===== src/rtl/dvp_cam_tx_if.sv =====
// DVP camera-side bus: 16-bit FWFT pixel source in, 8-bit DVP byte stream out.
interface dvp_cam_tx_if;
   logic [15:0] data_16b;
   logic        data_16b_valid;
   logic        data_16b_rd;
   logic [7:0]  cmos_data;
   logic        cmos_href;
   logic        cmos_vsyn;

   // master: the stream generator (pops pixels, drives DVP lines)
   modport master (
      input  data_16b,
      input  data_16b_valid,
      output data_16b_rd,
      output cmos_data,
      output cmos_href,
      output cmos_vsyn
   );

   // slave: pixel source plus DVP-input consumer
   modport slave (
      output data_16b,
      output data_16b_valid,
      input  data_16b_rd,
      input  cmos_data,
      input  cmos_href,
      input  cmos_vsyn
   );
endinterface


===== src/rtl/dvp_cam_tx.sv =====
// DVP camera-side transmitter: frames a 16-bit pixel source (or an internal
// line/pixel test pattern) into vsyn/href/byte timing, high byte first.
module dvp_cam_tx #(
   parameter int unsigned H_ACTIVE      = 640,
   parameter int unsigned H_BLANK       = 144,
   parameter int unsigned V_ACTIVE      = 480,
   parameter int unsigned VSYNC_LINES   = 3,
   parameter int unsigned V_BACK_LINES  = 17,
   parameter int unsigned V_FRONT_LINES = 10
) (
   input  logic             cmos_pclk,
   input  logic             rst,
   input  logic             frame_en,
   input  logic             pattern_mode,
   dvp_cam_tx_if.master     bus,
   output logic             frame_busy,
   output logic             underflow,
   output logic [7:0]       frame_cnt
);

   localparam int unsigned LINE_LEN  = 2 * H_ACTIVE + H_BLANK;
   localparam int unsigned MAX_LINES =
      (VSYNC_LINES > V_BACK_LINES) ?
         ((VSYNC_LINES  > V_FRONT_LINES) ? VSYNC_LINES  : V_FRONT_LINES) :
         ((V_BACK_LINES > V_FRONT_LINES) ? V_BACK_LINES : V_FRONT_LINES);
   localparam int unsigned CW_RAW = $clog2(MAX_LINES * LINE_LEN);
   localparam int unsigned CW     = (CW_RAW > 9) ? CW_RAW : 9;
   localparam int unsigned LW_RAW = $clog2(V_ACTIVE);
   localparam int unsigned LW     = (LW_RAW > 8) ? LW_RAW : 8;

   localparam logic [CW-1:0] VS_LAST  = CW'(VSYNC_LINES   * LINE_LEN - 1);
   localparam logic [CW-1:0] VB_LAST  = CW'(V_BACK_LINES  * LINE_LEN - 1);
   localparam logic [CW-1:0] VF_LAST  = CW'(V_FRONT_LINES * LINE_LEN - 1);
   localparam logic [CW-1:0] ACT_LAST = CW'(2 * H_ACTIVE - 1);
   localparam logic [CW-1:0] HB_LAST  = CW'(H_BLANK - 1);
   localparam logic [LW-1:0] LINE_LAST = LW'(V_ACTIVE - 1);

   typedef enum logic [2:0] {
      IDLE,
      VSYNC,
      VBACK,
      ACTIVE,
      HBLANK,
      VFRONT
   } state_t;

   state_t          state;
   logic [CW-1:0]   cyc_cnt;
   logic [LW-1:0]   line_cnt;
   logic            pat_mode;
   logic [7:0]      lo_hold;

   logic            launch_hi;
   logic            launch_lo;
   logic [7:0]      pat_line;
   logic [7:0]      pat_pix;
   logic [15:0]     nxt_pixel;

   // Decide whether the coming edge launches a high byte (new pixel) or the
   // held low byte, and which line/pixel index that pixel belongs to.
   always_comb begin
      launch_hi = 1'b0;
      launch_lo = 1'b0;
      pat_line  = 8'(line_cnt);
      pat_pix   = 8'd0;
      unique case (state)
         VBACK: begin
            launch_hi = (cyc_cnt == VB_LAST);
            pat_line  = 8'd0;
         end
         ACTIVE: begin
            if (cyc_cnt[0]) begin
               launch_hi = (cyc_cnt != ACT_LAST);
               pat_pix   = 8'(cyc_cnt >> 1) + 8'd1;
            end else begin
               launch_lo = 1'b1;
            end
         end
         HBLANK: begin
            launch_hi = (cyc_cnt == HB_LAST) && (line_cnt != LINE_LAST);
            pat_line  = 8'(line_cnt + LW'(1));
         end
         default: ;
      endcase
   end

   assign nxt_pixel = pat_mode ? {pat_line, pat_pix}
                    : (bus.data_16b_valid ? bus.data_16b : '0);

   assign bus.data_16b_rd = ~rst & launch_hi & ~pat_mode;

   // Frame FSM with registered DVP outputs; each branch sets the outputs for
   // the state being entered so they line up with the state register.
   always_ff @(posedge cmos_pclk) begin
      if (rst) begin
         state         <= IDLE;
         cyc_cnt       <= '0;
         line_cnt      <= '0;
         pat_mode      <= 1'b0;
         lo_hold       <= '0;
         bus.cmos_data <= '0;
         bus.cmos_href <= 1'b0;
         bus.cmos_vsyn <= 1'b0;
         frame_busy    <= 1'b0;
         underflow     <= 1'b0;
         frame_cnt     <= '0;
      end else begin
         bus.cmos_data <= '0;
         bus.cmos_href <= 1'b0;
         bus.cmos_vsyn <= 1'b0;
         frame_busy    <= 1'b1;
         cyc_cnt       <= cyc_cnt + CW'(1);

         if (launch_hi) begin
            bus.cmos_data <= nxt_pixel[15:8];
            lo_hold       <= nxt_pixel[7:0];
            if (!pat_mode && !bus.data_16b_valid)
               underflow <= 1'b1;
         end else if (launch_lo) begin
            bus.cmos_data <= lo_hold;
         end

         unique case (state)
            IDLE: begin
               cyc_cnt    <= '0;
               frame_busy <= 1'b0;
               if (frame_en) begin
                  state         <= VSYNC;
                  bus.cmos_vsyn <= 1'b1;
                  frame_busy    <= 1'b1;
                  frame_cnt     <= frame_cnt + 8'd1;
                  underflow     <= 1'b0;
                  pat_mode      <= pattern_mode;
               end
            end
            VSYNC: begin
               if (cyc_cnt == VS_LAST) begin
                  state   <= VBACK;
                  cyc_cnt <= '0;
               end else begin
                  bus.cmos_vsyn <= 1'b1;
               end
            end
            VBACK: begin
               if (cyc_cnt == VB_LAST) begin
                  state         <= ACTIVE;
                  cyc_cnt       <= '0;
                  line_cnt      <= '0;
                  bus.cmos_href <= 1'b1;
               end
            end
            ACTIVE: begin
               if (cyc_cnt == ACT_LAST) begin
                  state   <= HBLANK;
                  cyc_cnt <= '0;
               end else begin
                  bus.cmos_href <= 1'b1;
               end
            end
            HBLANK: begin
               if (cyc_cnt == HB_LAST) begin
                  cyc_cnt <= '0;
                  if (line_cnt == LINE_LAST) begin
                     state <= VFRONT;
                  end else begin
                     state         <= ACTIVE;
                     line_cnt      <= line_cnt + LW'(1);
                     bus.cmos_href <= 1'b1;
                  end
               end
            end
            VFRONT: begin
               if (cyc_cnt == VF_LAST) begin
                  cyc_cnt <= '0;
                  if (frame_en) begin
                     state         <= VSYNC;
                     bus.cmos_vsyn <= 1'b1;
                     frame_cnt     <= frame_cnt + 8'd1;
                     underflow     <= 1'b0;
                     pat_mode      <= pattern_mode;
                  end else begin
                     state      <= IDLE;
                     frame_busy <= 1'b0;
                  end
               end
            end
            default: state <= IDLE;
         endcase
      end
   end

endmodule


===== src/flat_wrapper.sv =====
// flat-port wrapper written by rule: the top's interface ports become plain ports
module dvp_cam_tx_flat 
#(
   parameter int unsigned H_ACTIVE      = 640,
   parameter int unsigned H_BLANK       = 144,
   parameter int unsigned V_ACTIVE      = 480,
   parameter int unsigned VSYNC_LINES   = 3,
   parameter int unsigned V_BACK_LINES  = 17,
   parameter int unsigned V_FRONT_LINES = 10
)
  (cmos_pclk, rst, frame_en, pattern_mode, frame_busy, underflow, frame_cnt, bus_data_16b, bus_data_16b_valid, bus_data_16b_rd, bus_cmos_data, bus_cmos_href, bus_cmos_vsyn);
  dvp_cam_tx_if bus_i ();
  input  logic cmos_pclk;
  input  logic rst;
  input  logic frame_en;
  input  logic pattern_mode;
  output logic frame_busy;
  output logic underflow;
  output logic [7:0] frame_cnt;
  input wire logic [$bits(bus_i.data_16b)-1:0] bus_data_16b;
  input wire logic [$bits(bus_i.data_16b_valid)-1:0] bus_data_16b_valid;
  output wire logic [$bits(bus_i.data_16b_rd)-1:0] bus_data_16b_rd;
  output wire logic [$bits(bus_i.cmos_data)-1:0] bus_cmos_data;
  output wire logic [$bits(bus_i.cmos_href)-1:0] bus_cmos_href;
  output wire logic [$bits(bus_i.cmos_vsyn)-1:0] bus_cmos_vsyn;
  assign bus_i.data_16b = bus_data_16b;
  assign bus_i.data_16b_valid = bus_data_16b_valid;
  assign bus_data_16b_rd = bus_i.data_16b_rd;
  assign bus_cmos_data = bus_i.cmos_data;
  assign bus_cmos_href = bus_i.cmos_href;
  assign bus_cmos_vsyn = bus_i.cmos_vsyn;
  dvp_cam_tx #(.H_ACTIVE(H_ACTIVE), .H_BLANK(H_BLANK), .V_ACTIVE(V_ACTIVE), .VSYNC_LINES(VSYNC_LINES), .V_BACK_LINES(V_BACK_LINES), .V_FRONT_LINES(V_FRONT_LINES)) u_core (.cmos_pclk(cmos_pclk), .rst(rst), .frame_en(frame_en), .pattern_mode(pattern_mode), .bus(bus_i), .frame_busy(frame_busy), .underflow(underflow), .frame_cnt(frame_cnt));
endmodule

===== config.mk =====
export PLATFORM = asap7
export DESIGN_NAME = dvp_cam_tx_flat
export DESIGN_NICKNAME = d
export VERILOG_FILES = /design/src/rtl/dvp_cam_tx_if.sv /design/src/rtl/dvp_cam_tx.sv /design/src/flat_wrapper.sv
export SDC_FILE = /design/constraint.sdc
export NUM_CORES = 1
export LEC_CHECK = 0
export BUFFER_PORTS_ARGS = -buffer_cell BUFx2_ASAP7_75t_R
export CORE_MARGIN = 1
export CORE_UTILIZATION = 36
export CORNER = TC
export CTS_BUF_LIST = BUFx4_ASAP7_75t_R BUFx8_ASAP7_75t_R
export CTS_CLUSTER_DIAMETER = 50
export DETAILED_ROUTE_END_ITERATION = 7
export PLACE_DENSITY = 0.57
export SLEW_MARGIN = 10
export SYNTH_ARGS = -nofsm -noshare
export SYNTH_HDL_FRONTEND = slang
export SYNTH_SLANG_ARGS = --single-unit

===== constraint.sdc =====
# times in ps, capacitances in fF
create_clock -name cmos_pclk -period 750 [get_ports cmos_pclk]
set_input_delay 187.5 -clock cmos_pclk [delete_from_list [all_inputs] [get_ports cmos_pclk]]
set_output_delay 187.5 -clock cmos_pclk [all_outputs]
set_load 0.5 [all_outputs]

===== asap7_excerpts/config.mk =====
# Excerpt of asap7/config.mk
# The design's config.mk overrides what is set with ?=.
export DONT_USE_CELLS          = *x1p*_ASAP7* *xp*_ASAP7*
export DONT_USE_CELLS          += SDF* ICG*
export PLACE_DENSITY ?= 0.60
export MIN_ROUTING_LAYER       ?= M2
export MIN_CLK_ROUTING_LAYER   ?= M4
export MAX_ROUTING_LAYER       ?= M7

===== asap7_excerpts/tech.lef =====
# Excerpt of asap7/lef/asap7_tech_1x_201209.lef
LAYER M2
  TYPE ROUTING ;
  DIRECTION HORIZONTAL ;
  WIDTH 0.018 ;
  PITCH 0.045 0.036 ;
END M2
LAYER M3
  TYPE ROUTING ;
  DIRECTION VERTICAL ;
  PITCH 0.036 ;
  WIDTH 0.018 ;
END M3
LAYER M4
  TYPE ROUTING ;
  DIRECTION HORIZONTAL ;
  PITCH 0.048 ;
  WIDTH 0.024 ;
END M4
LAYER M5
  TYPE ROUTING ;
  DIRECTION VERTICAL ;
  PITCH 0.048 ;
  WIDTH 0.024 ;
END M5
LAYER M6
  TYPE ROUTING ;
  DIRECTION HORIZONTAL ;
  PITCH 0.064 ;
  WIDTH 0.032 ;
END M6
LAYER M7
  TYPE ROUTING ;
  DIRECTION VERTICAL ;
  PITCH 0.064 ;
  WIDTH 0.032 ;
  TYPE ROUTING ;
  DIRECTION VERTICAL ;
END M7
# Excerpt of asap7/lef/asap7sc7p5t_28_R_1x_220121a.lef
SITE asap7sc7p5t
  CLASS CORE ;
  SIZE 0.054 BY 0.270 ;
END asap7sc7p5t

===== asap7_excerpts/setRC.tcl =====
# Excerpt of asap7/setRC.tcl
# Resistance in kohm and capacitance in fF, per um of wire. Final timing uses extracted values instead.
set_layer_rc -layer M2 -resistance 4.62311E-02 -capacitance 1.84542E-01
set_layer_rc -layer M3 -resistance 3.63251E-02 -capacitance 1.53955E-01
set_layer_rc -layer M4 -resistance 2.03083E-02 -capacitance 1.89434E-01
set_layer_rc -layer M5 -resistance 1.93005E-02 -capacitance 1.71593E-01
set_layer_rc -layer M6 -resistance 1.18619E-02 -capacitance 1.76146E-01
set_layer_rc -layer M7 -resistance 1.25311E-02 -capacitance 1.47030E-01
set_wire_rc -signal -resistance 3.23151E-02 -capacitance 1.73323E-01
set_wire_rc -clock -resistance 5.13971E-02 -capacitance 1.44549E-01

===== asap7_excerpts/cells.lib =====
/* Parts of the Liberty data used for synthesis and timing (excerpt, values as in the source).
   Cells: for some kinds of gate, the type with the most instances after synthesis of the first run.
   Some cells of the worst setup path after layout of the first run are included. Delay tables are
   given for some arcs of that path, cut to the rows and columns near its slews and loads. All files
   have the units and conditions of the first. Everything else is left out. */
/* asap7/lib/NLDM/asap7sc7p5t_AO_RVT_TT_nldm_211120.lib.gz */
library (asap7sc7p5t_AO_RVT_TT_nldm_211120) {
  delay_model : table_lookup;
  capacitive_load_unit (1,ff);
  leakage_power_unit : "1pW";
  time_unit : "1ps";
  voltage_unit : "1V";
  input_threshold_pct_fall : 50;
  input_threshold_pct_rise : 50;
  nom_temperature : 25;
  nom_voltage : 0.7;
  output_threshold_pct_fall : 50;
  output_threshold_pct_rise : 50;
  slew_lower_threshold_pct_fall : 10;
  slew_lower_threshold_pct_rise : 10;
  slew_upper_threshold_pct_fall : 90;
  slew_upper_threshold_pct_rise : 90;
  operating_conditions (PVT_0P7V_25C) {
    process : 1;
    temperature : 25;
    voltage : 0.7;
  }
  lu_table_template (delay_template_7x7_x1) {
    variable_1 : input_net_transition;
    variable_2 : total_output_net_capacitance;
  }
  cell (AO21x1_ASAP7_75t_R) {
    area : 0.08748;
    leakage_power () {
      value : 121.333;
    }
    pin (Y) {
      direction : output;
      function : "(A1 * A2) + (B)";
      timing () {
        related_pin : "A1";
        timing_sense : positive_unate;
        timing_type : combinational;
        cell_rise (delay_template_7x7_x1) {
          index_1 ("40, 80");
          index_2 ("5.76, 11.52, 23.04");
          values ( \
            "44.2963, 67.0603, 112.454", \
            "48.9916, 71.9463, 117.421" \
          );
        }
      }
    }
    pin (A1) {
      direction : input;
      capacitance : 0.556025;
    }
    pin (A2) {
      direction : input;
      capacitance : 0.57002;
    }
    pin (B) {
      direction : input;
      capacitance : 0.570737;
    }
  }
}
/* asap7/lib/NLDM/asap7sc7p5t_INVBUF_RVT_TT_nldm_220122.lib.gz */
library (asap7sc7p5t_INVBUF_RVT_TT_nldm_211120) {
  lu_table_template (delay_template_7x7_x1) {
    variable_1 : input_net_transition;
    variable_2 : total_output_net_capacitance;
  }
  cell (BUFx2_ASAP7_75t_R) {
    area : 0.0729;
    pin (Y) {
      direction : output;
      function : "A";
      timing () {
        related_pin : "A";
        timing_sense : positive_unate;
        timing_type : combinational;
        cell_rise (delay_template_7x7_x1) {
          index_1 ("5, 10, 20, 40");
          index_2 ("1.44, 2.88");
          values ( \
            "17.1391, 20.4947", \
            "18.9382, 22.2233", \
            "22.2077, 25.515", \
            "27.6291, 31.04" \
          );
        }
      }
    }
    pin (A) {
      direction : input;
      capacitance : 0.534279;
    }
  }
  cell (INVx1_ASAP7_75t_R) {
    area : 0.04374;
    leakage_power () {
      value : 51.1588;
    }
    pin (Y) {
      direction : output;
      function : "!A";
      timing () {
        related_pin : "A";
        timing_sense : negative_unate;
        timing_type : combinational;
        cell_rise (delay_template_7x7_x1) {
          index_1 ("40, 80");
          index_2 ("5.76, 11.52, 23.04");
          values ( \
            "39.9619, 62.513, 107.798", \
            "54.3196, 77.9532, 123.03" \
          );
        }
      }
    }
    pin (A) {
      direction : input;
      capacitance : 0.619928;
    }
  }
}
/* asap7/lib/NLDM/asap7sc7p5t_SEQ_RVT_TT_nldm_220123.lib */
library (asap7sc7p5t_SEQ_RVT_TT_nldm_220123) {
  lu_table_template (delay_template_7x7) {
    variable_1 : input_net_transition;
    variable_2 : total_output_net_capacitance;
  }
  cell (DFFHQNx1_ASAP7_75t_R) {
    area : 0.2916;
    leakage_power () {
      value : 229.737;
    }
    pin (QN) {
      direction : output;
      function : "IQN";
      timing () {
        related_pin : "CLK";
        timing_sense : non_unate;
        timing_type : rising_edge;
        cell_fall (delay_template_7x7) {
          index_1 ("20, 40");
          index_2 ("2.88, 5.76, 11.52");
          values ( \
            "63.9543, 76.3841, 97.0178", \
            "69.5821, 82.014, 102.663" \
          );
        }
      }
    }
    pin (CLK) {
      direction : input;
      capacitance : 0.474736;
    }
    pin (D) {
      direction : input;
      capacitance : 0.558822;
    }
    ff (IQN,IQNN) {
      clocked_on : "CLK";
      next_state : "!D";
    }
  }
}
/* asap7/lib/NLDM/asap7sc7p5t_SIMPLE_RVT_TT_nldm_211120.lib.gz */
library (asap7sc7p5t_SIMPLE_RVT_TT_nldm_211120) {
  lu_table_template (delay_template_7x7_x1) {
    variable_1 : input_net_transition;
    variable_2 : total_output_net_capacitance;
  }
  cell (AND2x2_ASAP7_75t_R) {
    area : 0.08748;
    pin (Y) {
      direction : output;
      function : "(A * B)";
      timing () {
        related_pin : "A";
        timing_sense : positive_unate;
        timing_type : combinational;
        cell_rise (delay_template_7x7_x1) {
          index_1 ("80, 160");
          index_2 ("5.76, 11.52, 23.04");
          values ( \
            "42.7729, 54.6231, 77.6868", \
            "50.371, 62.3047, 85.3801" \
          );
        }
      }
    }
    pin (A) {
      direction : input;
      capacitance : 0.483326;
    }
    pin (B) {
      direction : input;
      capacitance : 0.526322;
    }
  }
  cell (AND4x1_ASAP7_75t_R) {
    area : 0.10206;
    pin (Y) {
      direction : output;
      function : "(A * B * C * D)";
      timing () {
        related_pin : "C";
        timing_sense : positive_unate;
        timing_type : combinational;
        cell_rise (delay_template_7x7_x1) {
          index_1 ("40, 80, 160, 320");
          index_2 ("0.72, 1.44, 2.88");
          values ( \
            "35.315, 39.5005, 46.5106", \
            "40.4174, 44.717, 51.9098", \
            "48.2409, 52.7504, 60.1525", \
            "58.9637, 63.9087, 71.7475" \
          );
        }
      }
    }
    pin (A) {
      direction : input;
      capacitance : 0.59462;
    }
    pin (B) {
      direction : input;
      capacitance : 0.552521;
    }
    pin (C) {
      direction : input;
      capacitance : 0.549304;
    }
    pin (D) {
      direction : input;
      capacitance : 0.567779;
    }
  }
}

After elaboration in Yosys (flattened, before gate mapping)
Cells that the tools add are included.

Flip-flop bits (word level): 56. Output and inout port bits: 21. Word-level logic and storage cells: 101.

$add $sub $neg: 4. Eq/ne operators: 20. Multiplexer cells: 52. Bitwise logic cells: 4. Reduce and logical (&&, ||, !) cells: 10.

Operators with widths (number): 15-bit case mux with 6 select lines (1); 15-bit 2-to-1 mux (5); 8-bit 2-to-1 mux (6); 16-bit 2-to-1 mux (2); 8-bit case mux with 2 select lines (2); 9-bit 2-to-1 mux (3); 3-bit 2-to-1 mux (7); 1-bit 2-to-1 mux (18); 3-bit case mux with 6 select lines (1); 9-bit case mux with 2 select lines (1); 8-bit by 1-bit adder with 8-bit output (second input constant) (2); 15-bit by 1-bit adder with 15-bit output (second input constant) (1); 15-bit by 11-bit == test with 1-bit output (second input constant) (1); 15-bit by 13-bit == test with 1-bit output (second input constant) (1); 15-bit by 14-bit == test with 1-bit output (second input constant) (1); 15-bit == test (second input constant) (1); 15-bit by 8-bit == test with 1-bit output (second input constant) (1); 15-bit by 11-bit inequality test with 1-bit output (second input constant) (1); 2-bit by 1-bit inequality test with 1-bit output (second input constant) (5); 9-bit by 1-bit adder with 9-bit output (second input constant) (1); 9-bit == test (second input constant) (1); 9-bit inequality test (second input constant) (1); 1-bit case mux with 3 select lines (3); 3-bit by 2-bit == test with 1-bit output (second input constant) (2); other kinds (13) (22).

Depth between registers and ports, before layout
Gate-level depths: netlist of the first run.

Word-level depth: 7. Mapped depth: 10. Mapped depth without buffers: 6.

Worst setup path before layout of the first run
No wires, ideal clock.

Kind: input -> output. From: input port rst. To: output port bus_data_16b_rd. Arrival: 317.4 ps. Data required time: 562.5 ps. Setup slack: 245.1 ps. Stages on the path: 4. Buffers on the path: 2. Cell sequence: BUFx2 -> INVx1 -> BUFx2 -> AND4x1.

Cells in the longest elaborated chain, start to end: 3.

RTL lines: start: declaration (line flat_wrapper.sv:14) `input logic rst;`; 1-bit NOT (line dvp_cam_tx.sv:90) `assign bus.data_16b_rd = ~rst & launch_hi & ~pat_mode;`; 1-bit AND (2 in a row) (line dvp_cam_tx.sv:90); end: declaration (line flat_wrapper.sv:22) `output wire logic [$bits(bus_i.data_16b_rd)-1:0] bus_data_16b_rd;`.

No other way between the ends.

Worst setup path after layout of the first run
From: register u_core.state[2]. To: output port bus_data_16b_rd.

Cells in the longest elaborated chain, start to end: 4. Elaborated cells on any way between the ends: 6. Classes of those cells: 3 x eq/ne; 1 x mux; 2 x bitwise.

RTL lines: start: declaration (line dvp_cam_tx.sv:47) `state_t state;`; start signal: assignment (line dvp_cam_tx.sv:96) `state <= IDLE;`; start signal: assignment (line dvp_cam_tx.sv:128) `state <= VSYNC;`; start signal: assignment (line dvp_cam_tx.sv:138) `state <= VBACK;`; 3-bit == test or 3-bit by 2-bit == test with 1-bit output (tied branches) (line dvp_cam_tx.sv:66) `unique case (state)`; 1-bit case mux with 3 select lines * (line dvp_cam_tx.sv:66); 1-bit AND * (2 in a row) (line dvp_cam_tx.sv:90).

Every way passes the cells marked *; elsewhere a longest branch is shown, timed or not.

The excerpt's cells in the synthesized netlist of the first run
Instances and area: DFFHQNx1 (number 56, area of all instances 16.330 µm²); INVx1 (number 55, area of all instances 2.406 µm²); AO21x1 (number 24, area of all instances 2.100 µm²); BUFx2 (number 23, area of all instances 1.677 µm²); AND4x1 (number 14, area of all instances 1.429 µm²); AND2x2 (number 9, area of all instances 0.787 µm²); types not in the excerpt (29) (number 211, area of all instances 23.765 µm²); total (number 392, area of all instances 48.493 µm²).

Cell delays on the worst setup path of the routed design of the first run
Extracted parasitics: loads include the wires, and delays are computed at the effective capacitance, not at the whole load.

Kind: register -> output. Launch clock arrival: 62.1 ps.

Arc by arc: DFFHQNx1 (timing arc CLK -> QN, edge in and out rise -> fall, input wire delay 0.0 ps, slew at the input 31.9 ps, load 6.54 fF, arc delay 82.2 ps); INVx1 (timing arc A -> Y, edge in and out fall -> rise, input wire delay 0.8 ps, slew at the input 60.1 ps, load 9.78 fF, arc delay 62.5 ps); AND2x2 (timing arc A -> Y, edge in and out rise -> rise, input wire delay 2.0 ps, slew at the input 98.0 ps, load 9.89 fF, arc delay 52.3 ps); AO21x1 (timing arc A1 -> Y, edge in and out rise -> rise, input wire delay 0.7 ps, slew at the input 51.6 ps, load 7.49 fF, arc delay 52.2 ps); AO21x1 (timing arc A1 -> Y, edge in and out rise -> rise, input wire delay 0.6 ps, slew at the input 72.3 ps, load 9.69 fF, arc delay 63.0 ps); AND4x1 (timing arc C -> Y, edge in and out rise -> rise, input wire delay 1.2 ps, slew at the input 93.6 ps, load 0.66 fF, arc delay 41.3 ps); BUFx2 (timing arc A -> Y, edge in and out rise -> rise, input wire delay 0.1 ps, slew at the input 15.4 ps, load 0.63 fF, arc delay 18.8 ps).

Arrival: 439.9 ps. Data required time: 562.5 ps. Setup slack: 122.6 ps.

==> results.tsv, run 1 <==
metric	value	unit
outcome	completed	
wl_m2	401	um
critPathTopFamily	compound AO/OA/AOI/OAI gates	
setup_violations	0	
fp.dieArea	185	sq um
worst_path_cell_chain	INVx1, AND2x2, AO21x1, AO21x1, AND4x1, BUFx2	
crit_top_cell	AO21x1	
highest_layer	M5	
ctsRootBufferMaster	BUFx4	
critical_path_peak_fanout	15	
static-leakage-power	44.6	nW
clock_skew	4.34	ps
synth_simple_gate_area_frac	0.293	
crit_type	register to output port	
xor_and_xnor_fraction_of_the_mapped_netlist_area	0.0496	
clk_pin_slew_worst_paths	32	ps
postSynthNetCount	413	
m3RoutedLength	487	um
finalCritPeriodShare	0.837	
worst-slew-pin-transition	161	ps
area.growth.synth_to_final	7.82	%
grt_overflow	0	
synth-warning-count	1	
hold_path.class	register to register	
cell_types_occupying_the_most_area_after_synthesis	DFFHQNx1 34%, INVx1 5.0%, AO21x1 4.3%, NAND2x1 4.1%, XNOR2x2 4.0%	
dp_hpwl	728	um
setup.reg_to_reg.worst_slack	303	ps
first_global_vias	3218	
clock_path_buffers	2	
endpoint_kind	output port	
timing.setup.tns	0	ps
top_level_ports	42	
max_cap_viol_count	0	
placeableCoreArea	131	sq um
r2r_cells	6	
worst_hold_path_cell_count	2	
report.final.slew_viol_count	0	
timing.hold.worst.start	u_core.lo_hold[0]	
fp.dieH	13.6	um
grt_usage	0.0669	
complex_gate_fraction_of_the_synthesized_area	0.219	
grt_start_max_net_pins	46	
postLayoutSetupSlackWorst	123	ps
clkLatencyLatePin	62	ps
htree_num_levels	2	
drt-wirelength-per-cell	1.99	um
yosys.area_share.adder	0	
netlist.top_cell.by_area	DFFHQNx1	
synth.ff_latch_count	56	
vdd_drop_max	1.34	mV
maxClockFrequency	1590	MHz
maxSlewHeadroom	0.498	
finalWirelength	987	um
routed-via-count	3510	
tritoncts_num_sinks	56	
initial_core_util	0.370	
r2r_end	u_core.cyc_cnt[1]	
yosys_most_used_dff	DFFHQNx1	
nets	432	
master_of_the_slowest_instance_on_the_critical_path	DFFHQNx1	
cts_resized	0	
netlist_cell_types	35	
layout_cell_share_with_drive_strength_beyond_1	0.279	
drt_first_pass_iters	6	
power.density_cell_area	5630	mW/mm^2
ctsHoldBuffers	0	
drt-vias-per-instance	7.08	
io_buffers	41	
insertedDiodeCount	0	
dp_slack	195	ps
place_congestion	0.546	
syn_avg_cell_area	0.124	sq um
reg2reg_from	u_core.cyc_cnt[0]	
async_reset_ff_frac	0	
mappedNetlistArea	48.5	sq um
final-hold-violation-count	0	
postCtsSetupRepairBufs	0	
combinational_family_with_the_most_area_after_synthesis	simple AND/OR/NAND/NOR gates	
die_w	13.6	um
synth_largest_type_area_fraction	0.337	
final_cell_mix	56 x DFFHQNx1, 55 x INVx1, 41 x BUFx2	
end_of_the_worst_hold_path	u_core.bus.cmos_data[0]	
drcViolationCount	0	
start_kind	register	
cp_data_arrival_time	440	ps
timing.final.crit_period	627	ps
fp-row-count	42	
mostFrequentLayoutCell	DFFHQNx1	
cts_inserted_buffers	5	
rsz0062_at_grt	false	
drtIter0Drc	93	
ys_seq_area_frac	0.337	
cp_slowest_stage_delay	82	ps
critical_path_buf_inv_count	2	
syn-instance-count	392	
grt_first_pass_wirelength	1550	um
endpoint_required_time_on_the_critical_path	563	ps
cts_tree	built	
detailroute.wirelength.m4	65	um
antenna_violating_nets_post_route	0	
registers in the layout, indices dropped and copies added, names as in the netlist:
register              count
u_core.bus.cmos_vsyn      1
u_core.frame_busy         1
u_core.frame_cnt          8
u_core.cyc_cnt           15
u_core.bus.cmos_href      1
u_core.lo_hold            8
u_core.bus.cmos_data      8
u_core.state              3
u_core.pat_mode           1
u_core.line_cnt           9
u_core.underflow          1
logic make-up (layout without fill, tap and decap cells):
kind of cell              count (synthesis)  after routing
and+or+nand+nor                         145            145
AOI/OAI and AO/OA                        91             91
DFF                                      56             56
xor gates and xnor gates                 15             15
buffers and inverters                    85            105
Yosys cell counts, drive strengths merged (3+ instances only):
cell type,n
NOR2,18
XNOR2,12
DFFHQN,56
AOI211,4
OR5,9
AND2,9
OR4,8
XOR2,3
INV,55
NOR3,4
BUF,30
AO32,15
OAI21,12
NAND2,23
AO21,25
OA21,6
AND3,21
OR3,22
AND5,3
AND4,14
OR2,13
AOI21,7
OA211,8
AO221,6
report_power, final:
group          leakage (nW)  switching [mW]  internal [mW]
Clock                 0.929          0.0310         0.0144
Sequential             12.4          0.0172          0.114
Combinational          31.3          0.0684         0.0498
area by class of cell:
class                   count  area (sq um)
repair buffers             42          3.08
flip-flops and latches     56          16.3
inverters                  55          2.41
multi-input cells         251          27.2
well taps                  84          2.45
clock buffers               5         0.510
fillers                   673          78.8
clock inverters             3         0.277
worst max-delay path by stage:
stage	start	to	slack [ps]	cells past startpoint
after global routing	u_core.state[2]	bus_data_16b_rd	107	6
after floorplan	rst	bus_data_16b_rd	245	4
after CTS	u_core.cyc_cnt[0]	bus_data_16b_rd	122	6
final	u_core.state[2]	bus_data_16b_rd	123	6
after global placement	u_core.cyc_cnt[0]	bus_data_16b_rd	201	6
after detailed placement	u_core.cyc_cnt[0]	bus_data_16b_rd	195	6
tightest hold or removal path: cells and delay by family, from the launching register on:
kind	cells	cell delay, ps
AND/OR/NAND/NOR	1	19
flip-flops	1	56
AO/OA/AOI/OAI	1	9
stage by stage:
stage	instances	area (sq um)	hold WS, ps	power (mW)	util
floorplan	392	48.5	63.9	0.247	-
global placement	488	51.5	66.5	0.254	0.393
detailed placement	488	51.5	66.6	0.254	0.393
CTS	496	52.3	66.1	0.297	0.399
global route	496	52.3	67.9	0.306	0.399
finish	496	52.3	65.6	0.295	0.399
routing by layer:
metal | vias up | GRT usage
M7 | - | 0
M6 | 0 | 0
M5 | 0 | 0.0202
M4 | 35 | 0.0207
M3 | 175 | 0.136
M2 | 1883 | 0.148
M1 | 1417 | -
Note: power is estimated with default switching activity, not from simulation.
==> run 2, diff against run 1 <==
- clock period: 750 -> 635 ps (I/O delays scaled with it)
==> results.tsv, run 2 (synthesized netlist as in run 1, its figures left out) <==
metric	value	unit	change
share_clk_of_total_power	0.147		was 0.154
drt-wirelength-per-cell	1.99	um	about the same
grt_overflow	0		unchanged
wl_m2	402	um	was 401 um
top_level_ports	42		unchanged
cp_data_arrival_time	436	ps	was 440 ps
rsz0062_at_grt	false		unchanged
worst-slew-pin-transition	161	ps	about the same
placedInstanceArea	51.6	sq um	was 51.5 sq um
critical_path_peak_fanout	15		unchanged
clkLatencyLatePin	63	ps	was 62 ps
drtIter0Drc	110		was 93
max_cap_viol_count	0		unchanged
fp.dieArea	185	sq um	unchanged
dp_slack	110	ps	was 195 ps
outcome	completed		unchanged
antenna_violating_nets_post_route	0		unchanged
master_of_the_slowest_instance_on_the_critical_path	DFFHQNx1		unchanged
total_design_power	0.346	mW	was 0.295 mW
layoutNonFillerInstCount	497		was 496
fp-row-count	42		unchanged
setup_violations	0		unchanged
finalWirelength	990	um	was 987 um
dp_hpwl	739	um	was 728 um
ctsRootBufferMaster	BUFx4		unchanged
layout.cell_area.non_filler	52.3	sq um	about the same
final-hold-violation-count	0		unchanged
clock_skew	5.13	ps	was 4.34 ps
highest_layer	M5		unchanged
postLayoutSetupSlackWorst	40.5	ps	was 123 ps
maxClockFrequency	1680	MHz	
vdd_drop_max	1.68	mV	was 1.34 mV
postCtsSetupRepairBufs	0		unchanged
endpoint_required_time_on_the_critical_path	476	ps	was 563 ps
seq_power_share	0.448		was 0.445
crit_type	register to output port		unchanged
grt_usage	0.0669		about the same
hold_path.class	register to register		unchanged
cts_resized	0		unchanged
layout_cell_share_with_drive_strength_beyond_1	0.281		was 0.279
timing.final.crit_period	594	ps	
drcViolationCount	0		unchanged
grt_first_pass_wirelength	1560	um	was 1550 um
clk_pin_slew_worst_paths	33	ps	was 32 ps
area.growth.synth_to_final	7.88	%	was 7.82%
static-leakage-power	44.6	nW	about the same
worst_path_cell_chain	OR3x2, OR5x1, AOI221x1, AO21x1, AND4x1, BUFx2		was INVx1, AND2x2, AO21x1, AO21x1, AND4x1, BUFx2
power.density_cell_area	6610	mW/mm^2	was 5630 mW/mm^2
drt_first_pass_iters	4		was 6
finalCritPeriodShare	0.936		
flip_flop_count_of_the_largest_register_after_layout	15		unchanged
initial_core_util	0.370		unchanged
io_buffers	41		unchanged
routed-via-count	3549		was 3,510
place_congestion	0.546		about the same
clock_path_buffers	2		unchanged
psw	0.136	mW	was 0.117 mW
tritoncts_num_sinks	56		unchanged
nets	433		was 432
timing.setup.tns	0	ps	unchanged
m3RoutedLength	493	um	was 487 um
layout_top_registers	u_core.cyc_cnt: 15 flops, u_core.line_cnt: 9 flops		unchanged
drt-vias-per-instance	7.14		was 7.08
first_global_vias	3297		was 3,218
placeableCoreArea	131	sq um	unchanged
endpoint_kind	output port		unchanged
htree_num_levels	2		unchanged
final_cell_mix	56 x DFFHQNx1, 55 x INVx1, 41 x BUFx2		unchanged
cts_tree	built		unchanged
ctsHoldBuffers	0		unchanged
fp.dieH	13.6	um	unchanged
die_w	13.6	um	unchanged
report.final.slew_viol_count	0		unchanged
mostFrequentLayoutCell	DFFHQNx1		unchanged
internal_power	0.210	mW	was 0.178 mW
registers.top_by_ff_count	u_core.cyc_cnt		unchanged
start_kind	register		unchanged
netSwitchingFraction	0.392		was 0.396
grt_start_max_net_pins	46		unchanged
cts_inserted_buffers	5		unchanged
dp.cells	489		was 488
maxSlewHeadroom	0.497		was 0.498
detailroute.wirelength.m4	55	um	was 65 um
insertedDiodeCount	0		unchanged
cp_slowest_stage_delay	85	ps	was 82 ps
comb_power_share	0.405		was 0.401
## run 2: layer usage
layer  vias up  global-route usage
M1        1419                   -
M2        1935               0.149
M3         158               0.134
M4          37              0.0189
M5           0              0.0232
M6           0                   0
M7           -                   0
## run 2: power groups by stage
stage                     logic [mW]  registers [mW]  clock network, mW
after floorplan                0.143           0.149                  0
after global placement         0.141           0.160                  0
after detailed placement       0.141           0.160                  0
after CTS                      0.141           0.155             0.0519
after global routing           0.148           0.156             0.0552
final                          0.140           0.155             0.0507
## run 2: metrics by stage
stage                     hold WS [ps]  utilization
after floorplan                   63.9            -
after global placement            66.6        0.394
after detailed placement          66.7        0.394
after CTS                         61.7        0.399
after global routing              65.1        0.399
final                             60.8        0.399
## run 2: cell type report
class / count / area [sq um]
well taps: 84 / 2.45
clock buffers: 5 / 0.510
fillers: 669 / 78.7
inverters: 55 / 2.41
multi-input cells: 251 / 27.2
repair buffers: 43 / 3.16
clock inverters: 3 / 0.219
flip-flops and latches: 56 / 16.3
## run 2: final timing paths
path | start | end | slack, ps | cells past startpoint
worst max-delay path | u_core.cyc_cnt[0] | bus_data_16b_rd | 41 | 6
worst min-delay path | u_core.lo_hold[0] | u_core.bus.cmos_data[0] | 61 | 2
worst max register to register | u_core.cyc_cnt[0] | u_core.cyc_cnt[14] | 187 | 6
worst min register to register | u_core.lo_hold[0] | u_core.bus.cmos_data[0] | 61 | 2
## run 2: critical path: cells and delay by family, from the launching register on
kind	cells	cell delay (ps)
compound gates	2	121
simple gates	3	148
flops	1	85
buf+inv	1	19
==> run 3, diff against run 2 <==
- CORE_MARGIN: 1 -> unset
- CORE_UTILIZATION: 36 -> 50
- PLACE_DENSITY: 0.57 -> 0.73
==> results.tsv, run 3 (synthesized netlist as in run 1, its figures left out) <==
metric	value	unit	change
outcome	completed		unchanged
fillers	513		was 669
flip_flop_count_of_the_largest_register_after_layout	15		unchanged
grt_overflow	0		unchanged
r2r_cells	6		unchanged
max_cap_viol_count	0		unchanged
placeableCoreArea	95.0	sq um	was 131 sq um
power.density_cell_area	6630	mW/mm^2	was 6610 mW/mm^2
crit_top_cell	AO21x1		
critical_path_peak_fanout	15		unchanged
dp_hpwl	676	um	was 739 um
cp_slowest_stage_delay	82	ps	was 85 ps
grt_start_max_net_pins	46		unchanged
setup.reg_to_reg.worst_slack	191	ps	was 187 ps
grt_usage	0.0813		was 0.0669
final-seq-area	16.3	sq um	unchanged
htree_num_levels	2		unchanged
finalWirelength	924	um	was 990 um
finalHoldWorstSlack	65.0	ps	was 60.8 ps
drtIter0Drc	95		was 110
die_w	11.8	um	was 13.6 um
antenna_violating_nets_post_route	0		unchanged
timing.final.crit_period	598	ps	was 594 ps
worst-slew-pin-transition	159	ps	was 161 ps
clock_path_buffers	2		unchanged
ctsHoldBuffers	0		unchanged
mostFrequentLayoutCell	DFFHQNx1		unchanged
cp_data_arrival_time	439	ps	was 436 ps
finalCritPeriodShare	0.941		was 0.936
clkLatencyLatePin	61	ps	was 63 ps
top_level_ports	42		unchanged
drt-vias-per-instance	7.43		was 7.14
dp_slack	111	ps	was 110 ps
ctsRootBufferMaster	BUFx4		unchanged
layout_top_registers	u_core.cyc_cnt: 15 flops, u_core.line_cnt: 9 flops		unchanged
registers.top_by_ff_count	u_core.cyc_cnt		unchanged
report.final.slew_viol_count	0		unchanged
dp.cells	476		was 489
crit_type	register to output port		unchanged
nets	432		was 433
postCtsSetupRepairBufs	0		unchanged
fp.dieArea	140	sq um	was 185 sq um
rsz0062_at_grt	false		unchanged
routed-via-count	3595		was 3,549
layoutNonFillerInstCount	484		was 497
end_of_the_worst_hold_path	u_core.bus.cmos_data[0]		unchanged
timing.hold.worst.start	u_core.lo_hold[0]		unchanged
multi_input_area	27.2	sq um	unchanged
tritoncts_num_sinks	56		unchanged
master_of_the_slowest_instance_on_the_critical_path	DFFHQNx1		unchanged
worst_path_cell_chain	INVx1, AND2x2, AO21x1, AO21x1, AND4x1, BUFx2		was OR3x2, OR5x1, AOI221x1, AO21x1, AND4x1, BUFx2
cts_inserted_buffers	5		unchanged
maxSlewHeadroom	0.503		was 0.497
cts_resized	0		unchanged
r2r_end	u_core.cyc_cnt[13]		was u_core.cyc_cnt[14]
timing.setup.tns	0	ps	unchanged
layout_cell_share_with_drive_strength_beyond_1	0.279		was 0.281
worst_hold_path_cell_count	2		unchanged
start_kind	register		unchanged
area.growth.synth_to_final	6.98	%	was 7.88%
reg2reg_from	u_core.cyc_cnt[0]		unchanged
drcViolationCount	0		unchanged
first_global_vias	3256		was 3,297
static-leakage-power	44.5	nW	was 44.6 nW
initial_core_util	0.510		was 0.370
endpoint_kind	output port		unchanged
hold_path.class	register to register		unchanged
maxClockFrequency	1670	MHz	was 1680 MHz
vdd_drop_max	1.72	mV	was 1.68 mV
drt_first_pass_iters	4		unchanged
place_congestion	0.570		was 0.546
clock_skew	5.04	ps	was 5.13 ps
io_buffers	41		unchanged
drt-wirelength-per-cell	1.91	um	was 1.99 um
clk_pin_slew_worst_paths	32	ps	was 33 ps
final_cell_mix	56 x DFFHQNx1, 55 x INVx1, 41 x BUFx2		unchanged
endpoint_required_time_on_the_critical_path	476	ps	about the same
cts_tree	built		unchanged
setup_violations	0		unchanged
final-hold-violation-count	0		unchanged
grt_first_pass_wirelength	1480	um	was 1560 um
insertedDiodeCount	0		unchanged
fp.dieH	11.8	um	was 13.6 um
fp-row-count	36		was 42
postLayoutSetupSlackWorst	37.3	ps	was 40.5 ps
## run 3: cell types whose count changed in the layout (fill, tap and decap cells not counted)
cell / delta
BUFx3: -1
## run 3: worst max-delay path by stage
stage / startpoint / end / slack (ps) / depth (start not counted)
after floorplan: u_core.cyc_cnt[2] / bus_data_16b_rd / 164 / 6
after global placement: u_core.cyc_cnt[0] / bus_data_16b_rd / 119 / 6
after CTS: u_core.state[2] / bus_data_16b_rd / 40 / 6
final: u_core.state[2] / bus_data_16b_rd / 37 / 6
after detailed placement: u_core.state[2] / bus_data_16b_rd / 111 / 6
after global routing: u_core.state[2] / bus_data_16b_rd / 22 / 6
## run 3: report_power, final
| group | switching (mW) | internal [mW] | total (mW) | leakage (nW) |
|---|---|---|---|---|
| clock network | 0.0338 | 0.0163 | 0.0501 | 0.827 |
| logic | 0.0803 | 0.0588 | 0.139 | 31.3 |
| registers | 0.0204 | 0.134 | 0.155 | 12.4 |
## run 3: layer usage
layer,vias up,routed length [um],global-route usage
M4,41,66,0.0183
M2,1939,354,0.183
M1,1417,-,-
M3,198,469,0.170
M6,0,0,0
M5,0,34,0.0235
M7,-,0,0
## run 3: final cells by class
cell class              instances  share of cell area
flip-flops and latches         56               0.315
inverters                      55              0.0464
well taps                      72              0.0405
multi-input cells             251               0.525
clock inverters                 3             0.00422
clock buffers                   5             0.00984
repair buffers                 42              0.0593
## run 3: critical path, delay by kind of cell, from the launching register on
kind | cells | cell delay [ps]
compound gates | 2 | 117
buf+inv | 2 | 81
flops | 1 | 82
simple gates | 2 | 93
## run 3: per-stage QoR
step | cell area, sq um | util | power (mW)
after floorplan | 48.5 | - | 0.292
after global placement | 51.1 | 0.538 | 0.297
after detailed placement | 51.1 | 0.538 | 0.298
after CTS | 51.9 | 0.546 | 0.344
after global routing | 51.9 | 0.546 | 0.356
final | 51.9 | 0.546 | 0.344
